Note: the PDK is modified. The flow below ran on IHP SG13G2 with a modified .lib file, in which the cells' delays, pin capacitances and power were randomly rescaled. The results are therefore not those of the original IHP SG13G2. The other PDK files (.lef, .gds, wire RC) are unchanged.

File: config.mk
export PLATFORM = ihp-sg13g2
export DESIGN_NAME = ws2812_decoder
export DESIGN_NICKNAME = d
export VERILOG_FILES = /design/src/rtl/ws2812_decoder.sv
export SDC_FILE = /design/constraint.sdc
export NUM_CORES = 1
export LEC_CHECK = 0
export BUFFER_PORTS_ARGS = -buffer_cell sg13g2_buf_2
export CORE_UTILIZATION = 31
export CTS_BUF_LIST = sg13g2_buf_8
export DETAILED_ROUTE_END_ITERATION = 8
export LIB_FILES = /design/modified/sg13g2_stdcell_typ_1p20V_25C.lib
export SYNTH_ARGS = -nofsm -noshare
export SYNTH_HDL_FRONTEND = slang
export SYNTH_SLANG_ARGS = --single-unit
File: constraint.sdc
create_clock -name clk -period 1.58 [get_ports clk]
set_input_delay 0.158 -clock clk [delete_from_list [all_inputs] [get_ports clk]]
set_output_delay 0.158 -clock clk [all_outputs]
set_load 0.02 [all_outputs]
File: src/rtl/ws2812_decoder.sv
// WS2812B-style NZR decoder: synchronizes the serial LED stream, classifies each
// high pulse by width, assembles 24-bit LSB-first pixel words, tracks the pixel
// index within a frame and detects the long low latch gap that ends a frame.
module ws2812_decoder #(
    parameter int BIT_THRESH   = 24,
    parameter int MIN_HIGH     = 4,
    parameter int MAX_HIGH     = 64,
    parameter int RESET_CYCLES = 1000,
    parameter int CNT_W        = 11
) (
    input  logic        clk,
    input  logic        reset,
    input  logic        din,
    output logic [23:0] pixel,
    output logic        pixel_valid,
    output logic [8:0]  pixel_index,
    output logic        frame_done,
    output logic        pulse_err
);

    localparam logic [CNT_W-1:0] GAP_C = CNT_W'(RESET_CYCLES);
    localparam logic [CNT_W-1:0] MAX_C = CNT_W'(MAX_HIGH);
    localparam logic [CNT_W-1:0] MIN_C = CNT_W'(MIN_HIGH);
    localparam logic [CNT_W-1:0] THR_C = CNT_W'(BIT_THRESH);

    typedef enum logic [1:0] {
        SYNC = 2'd0,
        LOW  = 2'd1,
        HIGH = 2'd2
    } state_t;

    state_t           state, state_nx;
    logic             din_meta, din_s;
    logic [CNT_W-1:0] cnt, cnt_nx, cnt_inc;
    logic [4:0]       bit_cnt, bit_cnt_nx;
    logic [23:0]      word, word_nx, pixel_nx;
    logic [8:0]       pixel_index_nx;
    logic             have_pix, have_pix_nx;
    logic             pixel_valid_nx, frame_done_nx, pulse_err_nx;

    assign cnt_inc = cnt + 1'b1;

    // Two-flop synchronizer for the asynchronous serial input.
    always_ff @(posedge clk or negedge reset) begin
        if (!reset) begin
            din_meta <= 1'b0;
            din_s    <= 1'b0;
        end else begin
            din_meta <= din;
            din_s    <= din_meta;
        end
    end

    // State, counters and output pulse registers.
    always_ff @(posedge clk or negedge reset) begin
        if (!reset) begin
            state       <= SYNC;
            cnt         <= '0;
            bit_cnt     <= '0;
            have_pix    <= 1'b0;
            pixel       <= '0;
            pixel_valid <= 1'b0;
            pixel_index <= '0;
            frame_done  <= 1'b0;
            pulse_err   <= 1'b0;
        end else begin
            state       <= state_nx;
            cnt         <= cnt_nx;
            bit_cnt     <= bit_cnt_nx;
            have_pix    <= have_pix_nx;
            pixel       <= pixel_nx;
            pixel_valid <= pixel_valid_nx;
            pixel_index <= pixel_index_nx;
            frame_done  <= frame_done_nx;
            pulse_err   <= pulse_err_nx;
        end
    end

    // Shift register holding the word under assembly; every bit is rewritten
    // before a commit, so it needs no reset.
    always_ff @(posedge clk) begin
        word <= word_nx;
    end

    // Next-state logic: pulse-width classification, word assembly, gap handling.
    always_comb begin
        state_nx       = state;
        cnt_nx         = cnt;
        bit_cnt_nx     = bit_cnt;
        word_nx        = word;
        pixel_nx       = pixel;
        have_pix_nx    = have_pix;
        pixel_valid_nx = 1'b0;
        frame_done_nx  = 1'b0;
        pulse_err_nx   = 1'b0;
        // The index advances in the cycle after a word is presented.
        pixel_index_nx = pixel_valid ? pixel_index + 9'd1 : pixel_index;

        case (state)
            SYNC: begin
                if (din_s) begin
                    cnt_nx = '0;
                end else if (cnt != GAP_C) begin
                    cnt_nx = cnt_inc;
                    if (cnt_inc == GAP_C) begin
                        state_nx       = LOW;
                        bit_cnt_nx     = '0;
                        pixel_index_nx = '0;
                        have_pix_nx    = 1'b0;
                    end
                end
            end

            LOW: begin
                if (din_s) begin
                    state_nx = HIGH;
                    cnt_nx   = CNT_W'(1);
                end else if (cnt != GAP_C) begin
                    cnt_nx = cnt_inc;
                    // Saturation at GAP_C makes this fire once per gap.
                    if (cnt_inc == GAP_C) begin
                        if (bit_cnt != 5'd0) begin
                            pulse_err_nx   = 1'b1;
                            bit_cnt_nx     = '0;
                            pixel_index_nx = '0;
                            have_pix_nx    = 1'b0;
                        end else if (have_pix) begin
                            frame_done_nx  = 1'b1;
                            pixel_index_nx = '0;
                            have_pix_nx    = 1'b0;
                        end
                    end
                end
            end

            HIGH: begin
                if (din_s) begin
                    if (cnt >= MAX_C) begin
                        pulse_err_nx = 1'b1;
                        state_nx     = SYNC;
                        cnt_nx       = '0;
                    end else begin
                        cnt_nx = cnt_inc;
                    end
                end else if (cnt < MIN_C) begin
                    pulse_err_nx = 1'b1;
                    state_nx     = SYNC;
                    cnt_nx       = '0;
                end else begin
                    word_nx[bit_cnt] = (cnt >= THR_C);
                    state_nx         = LOW;
                    cnt_nx           = CNT_W'(1);
                    if (bit_cnt == 5'd23) begin
                        pixel_nx       = word_nx;
                        pixel_valid_nx = 1'b1;
                        bit_cnt_nx     = '0;
                        have_pix_nx    = 1'b1;
                    end else begin
                        bit_cnt_nx = bit_cnt + 5'd1;
                    end
                end
            end

            default: begin
                state_nx = SYNC;
                cnt_nx   = '0;
            end
        endcase
    end

endmodule

File: ihp-sg13g2_excerpts/config.mk
# Excerpt of ihp-sg13g2/config.mk
# A value set with ?= is a default, which the design's own settings replace.
export DONT_USE_CELLS += \
sg13g2_lgcp_1 \
sg13g2_sighold \
sg13g2_slgcp_1 \
sg13g2_dfrbp_2
export IO_PLACER_V ?= Metal2
export IO_PLACER_H ?= Metal3
export MIN_ROUTING_LAYER    ?= Metal2
export MAX_ROUTING_LAYER    ?= Metal5
File: ihp-sg13g2_excerpts/tech.lef
# Excerpt of ihp-sg13g2/lef/sg13g2_tech.lef
LAYER Metal1
  TYPE ROUTING ;
  DIRECTION HORIZONTAL ;
  PITCH 0.42 ;
  WIDTH 0.16 ;
END Metal1
LAYER Metal2
  TYPE ROUTING ;
  DIRECTION VERTICAL ;
  PITCH 0.48 ;
  WIDTH 0.20 ;
END Metal2
LAYER Metal3
  TYPE ROUTING ;
  DIRECTION HORIZONTAL ;
  PITCH 0.42 ;
  WIDTH 0.20 ;
END Metal3
LAYER Metal4
  TYPE ROUTING ;
  DIRECTION VERTICAL ;
  PITCH 0.48 ;
  WIDTH 0.20 ;
END Metal4
LAYER Metal5
  TYPE ROUTING ;
  DIRECTION HORIZONTAL ;
  PITCH 0.42 ;
  WIDTH 0.20 ;
END Metal5
# Excerpt of ihp-sg13g2/lef/sg13g2_stdcell.lef
SITE CoreSite
  CLASS CORE ;
  SIZE 0.48 BY 3.78 ;
END CoreSite
File: ihp-sg13g2_excerpts/setRC.tcl
# Excerpt of ihp-sg13g2/setRC.tcl
# Resistance in kohm and capacitance in pF, per um of wire. Final timing uses extracted values instead.
set_layer_rc -layer Metal2 -resistance 2.53519E-03 -capacitance 1.69121E-04
set_layer_rc -layer Metal3 -resistance 1.54329E-03 -capacitance 1.82832E-04
set_layer_rc -layer Metal4 -resistance 6.31424E-04 -capacitance 1.66454E-04
set_layer_rc -layer Metal5 -resistance 6.84051E-04 -capacitance 8.57431E-05
set_wire_rc -signal -resistance 2.07259E-03 -capacitance 1.73072E-04
set_wire_rc -clock -resistance 2.48603E-03 -capacitance 1.44812E-04
File: ihp-sg13g2_excerpts/modified/cells.lib
/* modified .lib: these are not the original PDK's values */
/* Excerpt of the modified library that the flow read. It holds, for a selection of cell families,
   the type with the most total area after synthesis (run 1). It also covers part of the worst setup
   path after synthesis (run 1). Some of that path's arcs have their delay table, with only the
   index points near the path's slews and loads. Where several tables fit an arc's edges, the
   slowest sets its delay; tables that set no delay on this path are left out. The other tables are
   samples, cut to their first index points. Everything else is left out. */
/* /design/modified/sg13g2_stdcell_typ_1p20V_25C.lib (modified) */
library (sg13g2_stdcell_typ_1p20V_25C) {
  delay_model : table_lookup;
  capacitive_load_unit (1,pf);
  leakage_power_unit : "1pW";
  time_unit : "1ns";
  voltage_unit : "1V";
  nom_voltage : 1.2;
  power_lut_template (POWER_7x7ds1) {
    variable_1 : input_transition_time;
    variable_2 : total_output_net_capacitance;
  }
  lu_table_template (TIMING_DELAY_7x7ds1) {
    variable_1 : input_net_transition;
    variable_2 : total_output_net_capacitance;
  }
  power_lut_template (passive_POWER_7x1ds1) {
    variable_1 : input_transition_time;
  }
  cell (sg13g2_a21oi_1) {
    area : 9.072;
    cell_leakage_power : 207.203;
    pin (Y) {
      direction : "output";
      function : "!((A1*A2)+B1)";
      timing () {
        related_pin : "A1";
        timing_sense : negative_unate;
        timing_type : combinational;
        cell_rise (TIMING_DELAY_7x7ds1) {
          index_1 ("0.0186, 0.0966");
          index_2 ("0.001, 0.0234, 0.039");
          values ( \
            "0.0591069, 0.225166, 0.338607", \
            "0.0915362, 0.266064, 0.38004" \
          );
        }
      }
    }
    pin (A1) {
      direction : "input";
      capacitance : 0.00265225;
    }
    pin (A2) {
      direction : "input";
      capacitance : 0.00268355;
    }
    pin (B1) {
      direction : "input";
      capacitance : 0.0025329;
    }
  }
  cell (sg13g2_and2_1) {
    area : 9.072;
    cell_leakage_power : 260.083;
    pin (X) {
      direction : "output";
      function : "(A*B)";
      timing () {
        related_pin : "A";
        timing_sense : positive_unate;
        timing_type : combinational;
        cell_rise (TIMING_DELAY_7x7ds1) {
          index_1 ("0.0186, 0.0966, 0.174");
          index_2 ("0.001, 0.0234");
          values ( \
            "0.102098, 0.208026", \
            "0.15167, 0.259097", \
            "0.184201, 0.2929" \
          );
        }
      }
    }
    pin (A) {
      direction : "input";
      capacitance : 0.00233916;
    }
    pin (B) {
      direction : "input";
      capacitance : 0.00233323;
    }
  }
  cell (sg13g2_buf_1) {
    area : 7.2576;
    cell_leakage_power : 187.539;
    pin (X) {
      direction : "output";
      function : "A";
    }
    pin (A) {
      direction : "input";
      capacitance : 0.00205968;
    }
  }
  cell (sg13g2_buf_8) {
    area : 23.5872;
    pin (X) {
      direction : "output";
      function : "A";
      timing () {
        related_pin : "A";
        timing_sense : positive_unate;
        timing_type : combinational;
        cell_rise (TIMING_DELAY_7x7ds1) {
          index_1 ("0.0186, 0.0966, 0.174, 0.3294");
          index_2 ("0.001, 0.1872");
          values ( \
            "0.054753, 0.126137", \
            "0.0918049, 0.164341", \
            "0.11591, 0.190371", \
            "0.150767, 0.229601" \
          );
        }
      }
    }
    pin (A) {
      direction : "input";
      capacitance : 0.00779486;
    }
  }
  cell (sg13g2_dfrbpq_1) {
    area : 48.9888;
    cell_leakage_power : 704.512;
    pin (Q) {
      direction : "output";
      function : "IQ";
      timing () {
        related_pin : "CLK";
        timing_sense : non_unate;
        timing_type : rising_edge;
        cell_fall (TIMING_DELAY_7x7ds1) {
          index_1 ("0.0186, 0.0966");
          index_2 ("0.001, 0.0234, 0.039");
          values ( \
            "0.186685, 0.253033, 0.294915", \
            "0.232192, 0.298692, 0.34074" \
          );
        }
      }
    }
    pin (CLK) {
      direction : "input";
      capacitance : 0.00232653;
      internal_power () {
        rise_power (passive_POWER_7x1ds1) {
          index_1 ("0.0186, 0.0966, 0.174");
          values ( \
            "0.0131457, 0.012686, 0.0127174" \
          );
        }
      }
    }
    pin (D) {
      direction : "input";
      capacitance : 0.00119248;
    }
    pin (RESET_B) {
      direction : "input";
      capacitance : 0.00427279;
    }
    ff (IQ,IQN) {
      clear : "RESET_B'";
      clocked_on : "CLK";
      next_state : "D";
    }
  }
  cell (sg13g2_inv_1) {
    area : 5.4432;
    cell_leakage_power : 83.7943;
    pin (Y) {
      direction : "output";
      function : "!(A)";
      timing () {
        related_pin : "A";
        timing_sense : negative_unate;
        timing_type : combinational;
        cell_rise (TIMING_DELAY_7x7ds1) {
          index_1 ("0.0186, 0.0966");
          index_2 ("0.001, 0.0234, 0.039");
          values ( \
            "0.0238551, 0.0984804, 0.148639", \
            "0.0462067, 0.14776, 0.199917" \
          );
        }
      }
    }
    pin (A) {
      direction : "input";
      capacitance : 0.00189252;
    }
  }
  cell (sg13g2_mux2_1) {
    area : 18.144;
    cell_leakage_power : 537.019;
    pin (X) {
      direction : "output";
      function : "(!S*A0)+(S*A1)";
      internal_power () {
        related_pin : "S";
        rise_power (POWER_7x7ds1) {
          index_1 ("0.0186, 0.0966, 0.174");
          index_2 ("0.001, 0.0234, 0.039");
          values ( \
            "0.00698911, 0.00728217, 0.00730335", \
            "0.00691878, 0.00719698, 0.00724195", \
            "0.00689476, 0.00711844, 0.00716587" \
          );
        }
      }
    }
    pin (A0) {
      direction : "input";
      capacitance : 0.00264152;
    }
    pin (A1) {
      direction : "input";
      capacitance : 0.00274038;
    }
    pin (S) {
      direction : "input";
      capacitance : 0.00479779;
    }
  }
  cell (sg13g2_mux2_2) {
    area : 19.9584;
    pin (X) {
      direction : "output";
      function : "(!S*A0)+(S*A1)";
      timing () {
        related_pin : "S";
        timing_sense : negative_unate;
        timing_type : combinational;
        when : "(A0 * !A1)";
        cell_fall (TIMING_DELAY_7x7ds1) {
          index_1 ("0.0186, 0.0966, 0.174");
          index_2 ("0.001, 0.0468");
          values ( \
            "0.137566, 0.205156", \
            "0.166253, 0.23406", \
            "0.184577, 0.252217" \
          );
        }
      }
    }
    pin (A0) {
      direction : "input";
      capacitance : 0.00263348;
    }
    pin (A1) {
      direction : "input";
      capacitance : 0.00273151;
    }
    pin (S) {
      direction : "input";
      capacitance : 0.00479007;
    }
  }
  cell (sg13g2_nand2_1) {
    area : 7.2576;
    cell_leakage_power : 151.117;
    pin (Y) {
      direction : "output";
      function : "!(A*B)";
    }
    pin (A) {
      direction : "input";
      capacitance : 0.00199129;
    }
    pin (B) {
      direction : "input";
      capacitance : 0.0020549;
    }
  }
  cell (sg13g2_nand4_1) {
    area : 10.8864;
    pin (Y) {
      direction : "output";
      function : "!(A*B*C*D)";
      timing () {
        related_pin : "B";
        timing_sense : negative_unate;
        timing_type : combinational;
        cell_rise (TIMING_DELAY_7x7ds1) {
          index_1 ("0.0966, 0.174");
          index_2 ("0.001, 0.0234");
          values ( \
            "0.0766554, 0.17686", \
            "0.0970536, 0.222049" \
          );
        }
      }
    }
    pin (A) {
      direction : "input";
      capacitance : 0.00198101;
    }
    pin (B) {
      direction : "input";
      capacitance : 0.00207713;
    }
    pin (C) {
      direction : "input";
      capacitance : 0.00209006;
    }
    pin (D) {
      direction : "input";
      capacitance : 0.00206954;
    }
  }
  cell (sg13g2_nor2_1) {
    area : 7.2576;
    cell_leakage_power : 118.581;
    pin (Y) {
      direction : "output";
      function : "!(A+B)";
      internal_power () {
        related_pin : "B";
        rise_power (POWER_7x7ds1) {
          index_1 ("0.0186, 0.0966");
          index_2 ("0.001, 0.0234, 0.039");
          values ( \
            "0.00287702, 0.00341514, 0.00341837", \
            "0.00276958, 0.0030889, 0.00313465" \
          );
        }
      }
    }
    pin (A) {
      direction : "input";
      capacitance : 0.00231092;
    }
    pin (B) {
      direction : "input";
      capacitance : 0.00221849;
    }
  }
  cell (sg13g2_nor4_2) {
    area : 21.7728;
    pin (Y) {
      direction : "output";
      function : "!(A+B+C+D)";
      timing () {
        related_pin : "B";
        timing_sense : negative_unate;
        timing_type : combinational;
        cell_rise (TIMING_DELAY_7x7ds1) {
          index_1 ("0.0186, 0.0966");
          index_2 ("0.001, 0.0468");
          values ( \
            "0.163859, 0.587062", \
            "0.202929, 0.628178" \
          );
        }
      }
    }
    pin (A) {
      direction : "input";
      capacitance : 0.00437675;
    }
    pin (B) {
      direction : "input";
      capacitance : 0.00434504;
    }
    pin (C) {
      direction : "input";
      capacitance : 0.00431077;
    }
    pin (D) {
      direction : "input";
      capacitance : 0.00420582;
    }
  }
  cell (sg13g2_o21ai_1) {
    area : 9.072;
    cell_leakage_power : 222.886;
    pin (Y) {
      direction : "output";
      function : "!((A1+A2)*B1)";
      timing () {
        related_pin : "A1";
        timing_sense : negative_unate;
        timing_type : combinational;
        cell_rise (TIMING_DELAY_7x7ds1) {
          index_1 ("0.0186, 0.0966, 0.174");
          index_2 ("0.001, 0.0234, 0.039");
          values ( \
            "0.0614942, 0.205737, 0.304505", \
            "0.0877204, 0.235549, 0.334578", \
            "0.104773, 0.261064, 0.360455" \
          );
        }
      }
    }
    pin (A1) {
      direction : "input";
      capacitance : 0.00279839;
    }
    pin (A2) {
      direction : "input";
      capacitance : 0.0027727;
    }
    pin (B1) {
      direction : "input";
      capacitance : 0.00266399;
    }
  }
  cell (sg13g2_or4_2) {
    area : 16.3296;
    cell_leakage_power : 227.914;
    pin (X) {
      direction : "output";
      function : "(A+B+C+D)";
      timing () {
        related_pin : "A";
        timing_sense : positive_unate;
        timing_type : combinational;
        cell_fall (TIMING_DELAY_7x7ds1) {
          index_1 ("0.0186, 0.0966");
          index_2 ("0.001, 0.0468");
          values ( \
            "0.22707, 0.330293", \
            "0.252724, 0.355762" \
          );
        }
      }
    }
    pin (A) {
      direction : "input";
      capacitance : 0.00208002;
    }
    pin (B) {
      direction : "input";
      capacitance : 0.00202106;
    }
    pin (C) {
      direction : "input";
      capacitance : 0.00199544;
    }
    pin (D) {
      direction : "input";
      capacitance : 0.00192623;
    }
  }
  cell (sg13g2_tiehi) {
    area : 7.2576;
    cell_leakage_power : 81.2925;
    pin (L_HI) {
      direction : "output";
      function : "1";
    }
  }
  cell (sg13g2_xor2_1) {
    area : 14.5152;
    cell_leakage_power : 351.152;
    pin (X) {
      direction : "output";
      function : "(A^B)";
      timing () {
        related_pin : "A";
        timing_sense : non_unate;
        timing_type : combinational;
        cell_rise (TIMING_DELAY_7x7ds1) {
          index_1 ("0.0186, 0.0966, 0.174");
          index_2 ("0.001, 0.0234, 0.039");
          values ( \
            "0.0710587, 0.230707, 0.34005", \
            "0.105681, 0.270758, 0.380457", \
            "0.126868, 0.304472, 0.415089" \
          );
        }
      }
    }
    pin (A) {
      direction : "input";
      capacitance : 0.00545801;
    }
    pin (B) {
      direction : "input";
      capacitance : 0.00487883;
    }
  }
}
(results with the modified .lib)
; ---- Cells and area after synthesis (run 1), for the excerpt's cell types
[synth_cell_usage]
columns = cell_type, n, total_area_um2
row1 = dfrbpq_1, 80, 3919.1
row2 = mux2_1, 50, 907.2
row3 = mux2_2, 16, 319.3
row4 = nor2_1, 38, 275.8
row5 = nand2_1, 32, 232.2
row6 = xor2_1, 12, 174.2
row7 = buf_1, 13, 94.3
row8 = nand4_1, 7, 76.2
row9 = and2_1, 8, 72.6
row10 = buf_8, 3, 70.8
row11 = o21ai_1, 6, 54.4
row12 = or4_2, 3, 49.0
row13 = a21oi_1, 5, 45.4
row14 = inv_1, 7, 38.1
row15 = nor4_2, 1, 21.8
row16 = tiehi, 1, 7.3
row17 = types not in the excerpt (19), 67, 720.3
row18 = total, 349, 7077.9

; ---- Slew, load and delay along the worst setup path after synthesis (run 1)
; No wires, ideal clock.
[synth_path_start]
path_kind = register to register
launch_clk_at_ns = 0.0000
[synth_arcs]
columns = cell_type, arc, edges, in_slew_ns, load_cap_pF, arc_delay_ns, t_out_ns
row1 = dfrbpq_1, CLK->Q, rise->fall, 0.0000, 0.0196, 0.2307, 0.2307
row2 = or4_2, A->X, fall->fall, 0.0819, 0.0111, 0.2707, 0.5014
row3 = nor4_2, B->Y, fall->rise, 0.0644, 0.0216, 0.3773, 0.8787
row4 = nor3_2, C->Y, rise->fall, 0.3706, 0.0209, 0.2070, 1.0857
row5 = nand4_1, B->Y, fall->rise, 0.1571, 0.0079, 0.1296, 1.2152
row6 = buf_8, A->X, rise->rise, 0.0981, 0.0449, 0.1094, 1.3246
row7 = buf_8, A->X, rise->rise, 0.0380, 0.0483, 0.0822, 1.4068
row8 = mux2_2, S->X, rise->fall, 0.0372, 0.0012, 0.1447, 1.5515
[synth_path_end]
arrival_time_ns = 1.5515
t_required_ns = 1.4331
path_slack_ns = -0.1184

(results with the modified .lib)
==> results.cfg, run 1 <==
[run_status]
outcome = finished, violations left
violations = fanout limit

[logic_synthesis]
synth_comb_area_leader = simple AND/OR/NAND/NOR gates
syn_area_sq_um = 7080
synthMuxAreaShare = 0.173
yosys.area_share.simple = 0.178
synth-xor-area-share = 0.0390
avgSynthCellArea_sq_um = 20.3
syn_inst = 349
yosysSeqAreaShare = 0.554
yosysWarnings = 1
synth_cell_types = 35
synth-compound-area-share = 0.0251
synth-seq-cells = 80
synth_flop_cell = dfrbpq_1

[power_and_ir_drop]
leakage_nw = 1290
power_mw = 4.76
powerDensity_nw_per_um2 = 556
ir_drop_v = 0.00799

[setup_path]
rrSetupSlack_ns = 0.02
rr_worst_depth = 7
r2r_start = cnt[8]
crit_end = bit_cnt[3]
cpMostUsedCell = a21o_1
cp_slowest_cell = dfrbpq_2
slowest_delay_ns = 0.24
crit_path_start = cnt[8]
crit_chain = buf_1 -> nand4_1 -> nor4_2 -> buf_2 -> nand3_1 -> a21o_1 -> a21o_1
required_ns = 1.65
cp_top_family = simple AND/OR/NAND/NOR gates
critPathMaxFanout = 5
crit_path_end_kind = register
r2r-end = bit_cnt[3]
cp.depth = 7
worstPathArrival_ns = 1.63
worstSetupStartpointType = register
criticalPathCategory = reg -> reg
crit_buf_inv = 2

[clock_network]
cts_tree = built
cts_buffers = 17
clk_latency_ns = 0.22
path_clk_slew_ns = 0.03
cts.root.buffer_cell = buf_8
cts.sinks = 80
clockBufferDepth = 2
htree_levels = 4

[detailed_routing]
drc = 0
wl_per_cell_microns = 24.2
routed_via_density = 5.69
wl_metal2_microns = 6340
ant_nets = 0
metal4_length_microns = 240
routed_wl_microns = 12000
top_layer_used = Metal4
first_pass_iters = 4
drt_iter0_drc = 132
num_vias = 2812
wl_metal3_microns = 5380

[timing]
slew_headroom = 0.879
skew_ns = 0.0139
grt_setup_unrepaired = yes
worst_slack_ns = 0.0219
period_needed_ns = 1.56
drv_slew = 0
finalSetupViolCount = 0
worstMarginPinSlew_ns = 0.304
clock.fmax_mhz = 642
hold_viol_final = 0
drv_fanout = 1
min_period_over_period = 0.986

[placement]
dp_slack_ns = 0.0344
placement.io_buffers = 38
dpl-instance-area_sq_um = 7830
gp_congestion = 0.453
hpwl_microns = 8980

[cells_and_area]
flow.area_growth_from_synthesis_pct = 20.9
final_layout_size_suffix_gt1_frac = 0.202
finish.utilization = 0.385
diodes = 0
final_area_sq_um = 8560
nNetsFinal = 485

[grt]
first_global_vias = 2993
grt_pass1_wl_microns = 19100
antenna_found_initial = 0
gr-total-overflow = 0
grt_max_degree = 17
grt_util_all_layers = 0.0484

[die]
taps = 0
core_sq_um = 22200
die_area_sq_um = 34600
ios = 39
start_util = 0.319
die_y_microns = 186
die_x_microns = 186
rows = 39

[run]
max_cap_viol_count = 0

[worst_hold_path]
hp-class = in -> async
[power by group]
part           internal (mW)  total [mW]  switching (mW)
Sequential              3.27        3.28         0.00486
Clock                  0.945        1.43           0.484
Combinational         0.0201      0.0546          0.0344
Total                   4.24        4.76           0.523
[final cells by class]
| cell class | count | area, sq um |
|---|---|---|
| flip-flops and latches | 80 | 3920 |
| clock inverters | 14 | 76.2 |
| fillers | 1377 | 13700 |
| repair buffers | 109 | 994 |
| inverters | 7 | 38.1 |
| tie cells | 23 | 167 |
| clock buffers | 17 | 401 |
| multi-input cells | 244 | 2960 |
[per-stage QoR]
| step | std cells | setup TNS, ns | hold slack [ns] |
|---|---|---|---|
| floorplan | 371 | -0.590 | 0.197 |
| global placement | 445 | 0 | 0.223 |
| detailed placement | 445 | 0 | 0.225 |
| CTS | 476 | 0 | 0.0198 |
| global route | 494 | -2.48 | 0.147 |
| finish | 494 | 0 | 0.167 |
[placed cells by master, fill, tap and decap left out, types with 2 or more instances in the layout]
cell type / count
dfrbpq_1: 77
buf_1: 56
mux2_1: 50
buf_2: 46
nor2_1: 37
nand2_1: 32
tiehi: 23
inv_1: 21
buf_8: 21
mux2_2: 16
nand3_1: 13
xor2_1: 12
nor3_1: 11
nand4_1: 7
xnor2_1: 7
and2_1: 7
nand2b_1: 6
o21ai_1: 6
nor2b_1: 6
a21oi_1: 5
or2_1: 3
or4_2: 3
a21o_1: 3
dfrbpq_2: 3
a221oi_1: 2
or3_1: 2
nor4_2: 2
nand3b_1: 2
[worst register-to-register path, stage by stage, from the launching register on]
cell and delay, ns:
dfrbpq_2 0.24, buf_1 0.10, nand4_1 0.24, nor4_2 0.22
buf_2 0.15, nand3_1 0.13, a21o_1 0.19, a21o_1 0.15
[worst min path at each step]
stage,endpoint,slack (ns),cells past startpoint
6_report,cnt[2],0.17,1
5_1_grt,cnt[2],0.15,1
4_1_cts,din_meta,0.02,1
3_5_place_dp,din_s,0.23,0
3_3_place_gp,din_s,0.22,0
2_1_floorplan,din_meta,0.20,0
[registers in the layout, summed over array words and instances, names as in the netlist, 2 cells and up]
| register | flops |
|---|---|
| bit_cnt | 5 |
| cnt | 11 |
| pixel | 24 |
| pixel_index | 9 |
| state | 2 |
| word | 23 |
[routing by layer]
metal,vias up,GRT usage
Metal5,-,0
Metal4,0,0.00129
Metal3,44,0.0798
Metal2,1242,0.116
Metal1,1526,-
[synthesized netlist by cell type (2+ instances only)]
cell type  count  share of area
nor2_1        38          0.039
nand4_1        7          0.011
nand3_1       13          0.017
xnor2_1        7          0.014
a21o_1         3         0.0054
nand2_1       32          0.033
o21ai_1        6         0.0077
inv_1          7         0.0054
nand3b_1       2         0.0036
nor3_1        11          0.014
and3_1         2         0.0036
nor2b_1        7         0.0090
or4_2          3         0.0069
nor4_1         2         0.0031
nand2b_1       6         0.0077
a221oi_1       2         0.0041
xor2_1        12          0.025
mux2_1        50           0.13
or2_1          3         0.0038
buf_1         13          0.013
dfrbpq_1      80           0.55
mux2_2        16          0.045
or3_1          2         0.0036
buf_8          3          0.010
and2_1         8          0.010
a21oi_1        5         0.0064
[kinds of logic after synthesis]
family	Yosys count
multiplexers	66
other	1
buffers and inverters	24
XOR/XNOR	19
AND/OR/NAND/NOR	142
flip-flops	80
AO/OA/AOI/OAI	17
[repair_timing]
action	4_1_cts	5_1_grt
endpoints found under the hold margin	0	1
setup buffers	0	17
gates resized for setup	0	20
hold buffers	0	1
setup endpoints to repair	0	48
No activity file was read; power rests on OpenSTA's default activity.
==> run 2, diff against run 1 <==
ABC_AREA = 1   (was not set)
(results with the modified .lib)
==> results.cfg, run 2 <==
[cells_and_area]
flow.area_growth_from_synthesis_pct = 20.3
largest_reg_flops = 24
regMostFlops = pixel
final_layout_size_suffix_gt1_frac = 0.180
multi_input_area_sq_um = 2630
seqCellArea_sq_um = 3930
diodes = 0
finish.utilization = 0.383
final_common_cell = nand2_1
final_cell_mix = 96 x nand2_1, 90 x o21ai_1, 74 x dfrbpq_1
reg_top3 = pixel x24, word x23, cnt x11
nNetsFinal = 605
n_fill_cell = 1418

[detailed_routing]
wl_metal2_microns = 6850
first_pass_iters = 4
drt_iter0_drc = 136
wl_metal3_microns = 5260
ant_nets = 0
num_vias = 3322
routed_via_density = 5.54
drc = 0
routed_wl_microns = 12400
wl_per_cell_microns = 20.6
metal4_length_microns = 266

[die]
core_sq_um = 22100
die_area_sq_um = 34500
ios = 39
die_x_microns = 186
start_util = 0.319
rows = 39
taps = 0
die_y_microns = 186

[placement]
placement.io_buffers = 38
hpwl_microns = 9560
gp_congestion = 0.462

[timing]
worst_slack_ns = -0.0948
grt_setup_unrepaired = yes
min_period_over_period = 1.06
finalSetupViolCount = 9
drv_fanout = 1
drv_slew = 0
period_needed_ns = 1.67
hold_viol_final = 0
clock.fmax_mhz = 597
worstMarginPinSlew_ns = 0.198
skew_ns = 0.00423
slew_headroom = 0.921

[clock_network]
htree_levels = 4
cts_tree = built
cts.root.buffer_cell = buf_8
path_clk_slew_ns = 0.03
cts_buffers = 17
clockBufferDepth = 2
clk_latency_ns = 0.21
cts.sinks = 80
cts_hold_buf = 0

[setup_path]
rr_worst_depth = 12
worstPathArrival_ns = 1.74
r2r-end = bit_cnt[4]
crit_path_end_kind = register
r2r_start = cnt[2]
criticalPathCategory = reg -> reg
critPathMaxFanout = 5
rrSetupSlack_ns = -0.09
required_ns = 1.65
worstSetupStartpointType = register

[logic_synthesis]
netlist_top_cells_area = dfrbpq_1 56%, o21ai_1 12%, nand2_1 10%, inv_1 4.6%, nand3_1 3.7%
synth_cell_types = 27
synth_flop_cell = dfrbpq_1
yosysWarnings = 1
synthTopCellsByCount = 100 x nand2_1, 90 x o21ai_1, 80 x dfrbpq_1
avgSynthCellArea_sq_um = 15.4
syn_inst = 459
synth_top_area_cell = dfrbpq_1
synth_top_area_frac = 0.555
synth-seq-cells = 80
syn_area_sq_um = 7060
yosysSeqAreaShare = 0.555
yosysMostFrequentCell = nand2_1

[run_status]
outcome = finished, violations left
violations = fanout limit, setup timing

[grt]
antenna_found_initial = 0
grt_max_degree = 17
gr-total-overflow = 0
first_global_vias = 3448
grt_pass1_wl_microns = 20400
grt_util_all_layers = 0.0510

[power_and_ir_drop]
power_mw = 4.70
powerDensity_nw_per_um2 = 553
ir_drop_v = 0.00900
leakage_nw = 1260

[worst_hold_path]
holdPathStages = 1
hold_path_end = din_meta
hp-class = in -> reg
hp-start = din

[run]
max_cap_viol_count = 0
## run 2: cell types whose count changed in the layout (fill, tap and decap cells not counted), sizes merged, moves of 5 or more
cell,change
and2,-8
buf,+8
inv,+41
mux2,-64
nand2,+74
nand3,+16
nand4,-6
nor2,+5
o21ai,+84
xor2,-10
## run 2: area by class of cell
class	instances	area share
Multi-Input combinational cell	302	0.310
Timing Repair Buffer	116	0.118
Sequential cell	80	0.463
Tie cell	23	0.0197
Inverter	62	0.0417
Clock buffer	17	0.0473
## run 2: power by group
group / internal [mW] / total (mW) / switching (mW)
clock: 0.913 / 1.37 / 0.458
combinational: 0.0161 / 0.0497 / 0.0334
sequential: 3.27 / 3.27 / 0.00251
total: 4.20 / 4.70 / 0.494
## run 2: worst max-delay path: stages, from the launching register on
cell      delay [ns]
dfrbpq_1        0.21
nor2b_2         0.17
nand3_1         0.16
buf_1           0.11
o21ai_1         0.11
nand2_2         0.11
nor2_2          0.10
nand2_2         0.08
o21ai_1         0.11
buf_1           0.09
nand2_2         0.10
o21ai_1         0.10
o21ai_1         0.06
## run 2: logic make-up (layout without fill, tap and decap cells)
group,after synthesis,after routing,share of synthesized area
multiplexers,2,2,0.00514
AO/OA/AOI/OAI,92,92,0.119
buffers and inverters,76,195,0.0730
XOR/XNOR,5,5,0.0103
AND/OR/NAND/NOR,203,203,0.236
flip-flops,80,80,0.555
other,1,23,0.00103
## run 2: worst max-delay path by stage
| stage | from | endpoint | slack [ns] | depth (start not counted) |
|---|---|---|---|---|
| after detailed placement | cnt[1] | pixel_index[7] | -0.08 | 13 |
| after global routing | cnt[2] | bit_cnt[3] | -0.21 | 13 |
| after floorplan | pixel_valid | pixel_index[8] | 0.19 | 11 |
| final | cnt[2] | bit_cnt[4] | -0.09 | 12 |
| after global placement | cnt[0] | bit_cnt[3] | 0.03 | 12 |
| after CTS | cnt[1] | bit_cnt[1] | -0.06 | 13 |
## run 2: metal layers
metal	track usage	part of all wire	vias to the layer above
Metal5	0	0	-
Metal4	0	0.021	0
Metal3	0.0808	0.42	60
Metal2	0.128	0.55	1467
Metal1	-	-	1795
## run 2: repair_timing
item                                    CTS  global route
pin swaps                                 4            15
gates resized for setup                   5            23
setup buffers                             6            16
endpoints found under the setup margin   14            65
## run 2: per-stage QoR
step / setup TNS, ns / setup slack (ns) / instances / area, sq um / hold WS [ns]
final: -0.493 / -0.0948 / 600 / 8490 / 0.0418
after global routing: -2.66 / -0.207 / 600 / 8490 / 0.0173
after CTS: -0.294 / -0.0573 / 586 / 8330 / 0.0304
after detailed placement: -0.795 / -0.0835 / 563 / 7870 / 0.225
after global placement: 0 / 0.0329 / 563 / 7870 / 0.225
after floorplan: 0 / 0.187 / 481 / 7220 / 0.197
==> run 3, diff against run 2 <==
CORE_UTILIZATION = 25   (was 31)
(results with the modified .lib)
==> results.cfg, run 3 (same netlist as run 2, synthesis figures left out) <==
[run_status]
outcome = finished, violations left
violations = fanout limit, setup timing

[detailed_routing]
metal4_length_microns = 63
ant_nets = 0
wl_per_cell_microns = 21.1
first_pass_iters = 4
wl_metal2_microns = 6780
routed_via_density = 5.47
num_vias = 3218
routed_wl_microns = 12400
wl_metal3_microns = 5590
drt_iter0_drc = 88
drc = 0

[grt]
grt_max_degree = 17
grt.busiest_layer = Metal2
grt_use_metal2 = 0.101
grt_util_all_layers = 0.0421
gr-total-overflow = 0
use_metal3 = 0.0705
first_global_vias = 3310
use_metal4 = 0
grt_pass1_wl_microns = 20100
antenna_found_initial = 0

[clock_network]
clk_latency_ns = 0.21
cts.root.buffer_cell = buf_8
path_clk_slew_ns = 0.03
cts.sinks = 80
cts_buffers = 17
cts_hold_buf = 0
cts_tree = built
clockBufferDepth = 2
htree_levels = 4

[timing]
worstMarginPinSlew_ns = 0.215
slew_headroom = 0.914
period_needed_ns = 1.61
skew_ns = 0.00388
hold_slack_ns = 0.0489
min_period_over_period = 1.02
clock.fmax_mhz = 619
drv_fanout = 1
drv_slew = 0
grt_setup_unrepaired = yes
worst_slack_ns = -0.0345
hold_viol_final = 0
finalSetupViolCount = 12

[setup_path]
critPathMaxFanout = 5
r2r-end = bit_cnt[1]
r2r_start = cnt[1]
criticalPathCategory = reg -> reg
worstPathArrival_ns = 1.68
crit_path_end_kind = register
worstSetupStartpointType = register
rr_worst_depth = 14
rrSetupSlack_ns = -0.03
required_ns = 1.65

[cells_and_area]
regMostFlops = pixel
reg_top3 = pixel x24, word x23, cnt x11
final_cell_mix = 96 x nand2_1, 90 x o21ai_1, 79 x dfrbpq_1
nNetsFinal = 593
final_common_cell = nand2_1
largest_reg_flops = 24
flow.area_growth_from_synthesis_pct = 20.0
n_fill_cell = 1873
seqCellArea_sq_um = 3920
diodes = 0
multi_input_area_sq_um = 2630
final_layout_size_suffix_gt1_frac = 0.175

[power_and_ir_drop]
powerDensity_nw_per_um2 = 556
leakage_nw = 1760
power_mw = 4.70
ir_drop_v = 0.0230

[placement]
hpwl_microns = 9530
gp_congestion = 0.474
placement.io_buffers = 38

[worst_hold_path]
hp-start = din
hold_path_end = din_meta
hp-class = in -> reg
holdPathStages = 1

[die]
die_area_sq_um = 41200
die_x_microns = 203
rows = 44
die_y_microns = 203
taps = 0
ios = 39
start_util = 0.253
core_sq_um = 27900

[run]
max_cap_viol_count = 0
run 3: changes by cell type in the layout (fill, tap and decap cells not counted):
cell / previous run / this run
inv_1: 55 / 57
buf_8: 20 / 26
buf_4: 3 / 1
buf_2: 49 / 47
inv_2: 6 / 4
buf_1: 61 / 47
dfrbpq_2: 6 / 1
dfrbpq_1: 74 / 79
run 3: where the power goes:
part / internal, mW / switching [mW]
registers: 3.27 / 0.00263
clock network: 0.913 / 0.465
logic: 0.0168 / 0.0338
total: 4.20 / 0.501
run 3: timing repair:
action                     CTS  global route
pin swaps                    2            10
setup buffers                4             4
setup endpoints to repair   14            58
resized for setup            1            14
run 3: critical path: stages, from the launching register on:
cell      delay, ns
dfrbpq_1       0.23
nand2_2        0.08
nor2b_2        0.09
nand3_1        0.10
buf_2          0.11
o21ai_1        0.09
inv_2          0.05
nor2_2         0.09
buf_1          0.09
nand2_2        0.07
o21ai_1        0.12
buf_1          0.09
nand2_2        0.11
o21ai_1        0.11
o21ai_1        0.05
run 3: area by class of cell:
class | count | area share
tie cells | 23 | 0.0197
inverters | 62 | 0.0414
repair buffers | 104 | 0.117
multi-input cells | 302 | 0.311
flip-flops and latches | 80 | 0.463
clock buffers | 17 | 0.0474
run 3: worst max path at each step:
stage / from / to / cells past startpoint
2_1_floorplan: pixel_valid / pixel_index[8] / 11
3_3_place_gp: cnt[1] / bit_cnt[4] / 10
5_1_grt: cnt[0] / pixel_index[6] / 10
6_report: cnt[1] / bit_cnt[1] / 14
3_5_place_dp: cnt[1] / bit_cnt[2] / 10
4_1_cts: cnt[2] / pixel_index[6] / 12
run 3: per-stage QoR:
stage                     TNS [ns]  std cells  cell area (sq um)  setup slack [ns]  utilization
after floorplan                  0        481               7220             0.187            -
after global placement      -0.243        564               7970           -0.0410        0.286
after detailed placement    -0.784        564               7970            -0.110        0.286
after CTS                  -0.0402        585               8410           -0.0113        0.302
after global routing         -3.10        588               8470            -0.223        0.304
final                       -0.202        588               8470           -0.0345        0.304
run 3: layer usage:
layer | vias to the layer above | share of wire
Metal1 | 1773 | -
Metal2 | 1419 | 0.55
Metal3 | 24 | 0.45
Metal4 | 2 | 0.0051
Metal5 | - | 0.00016
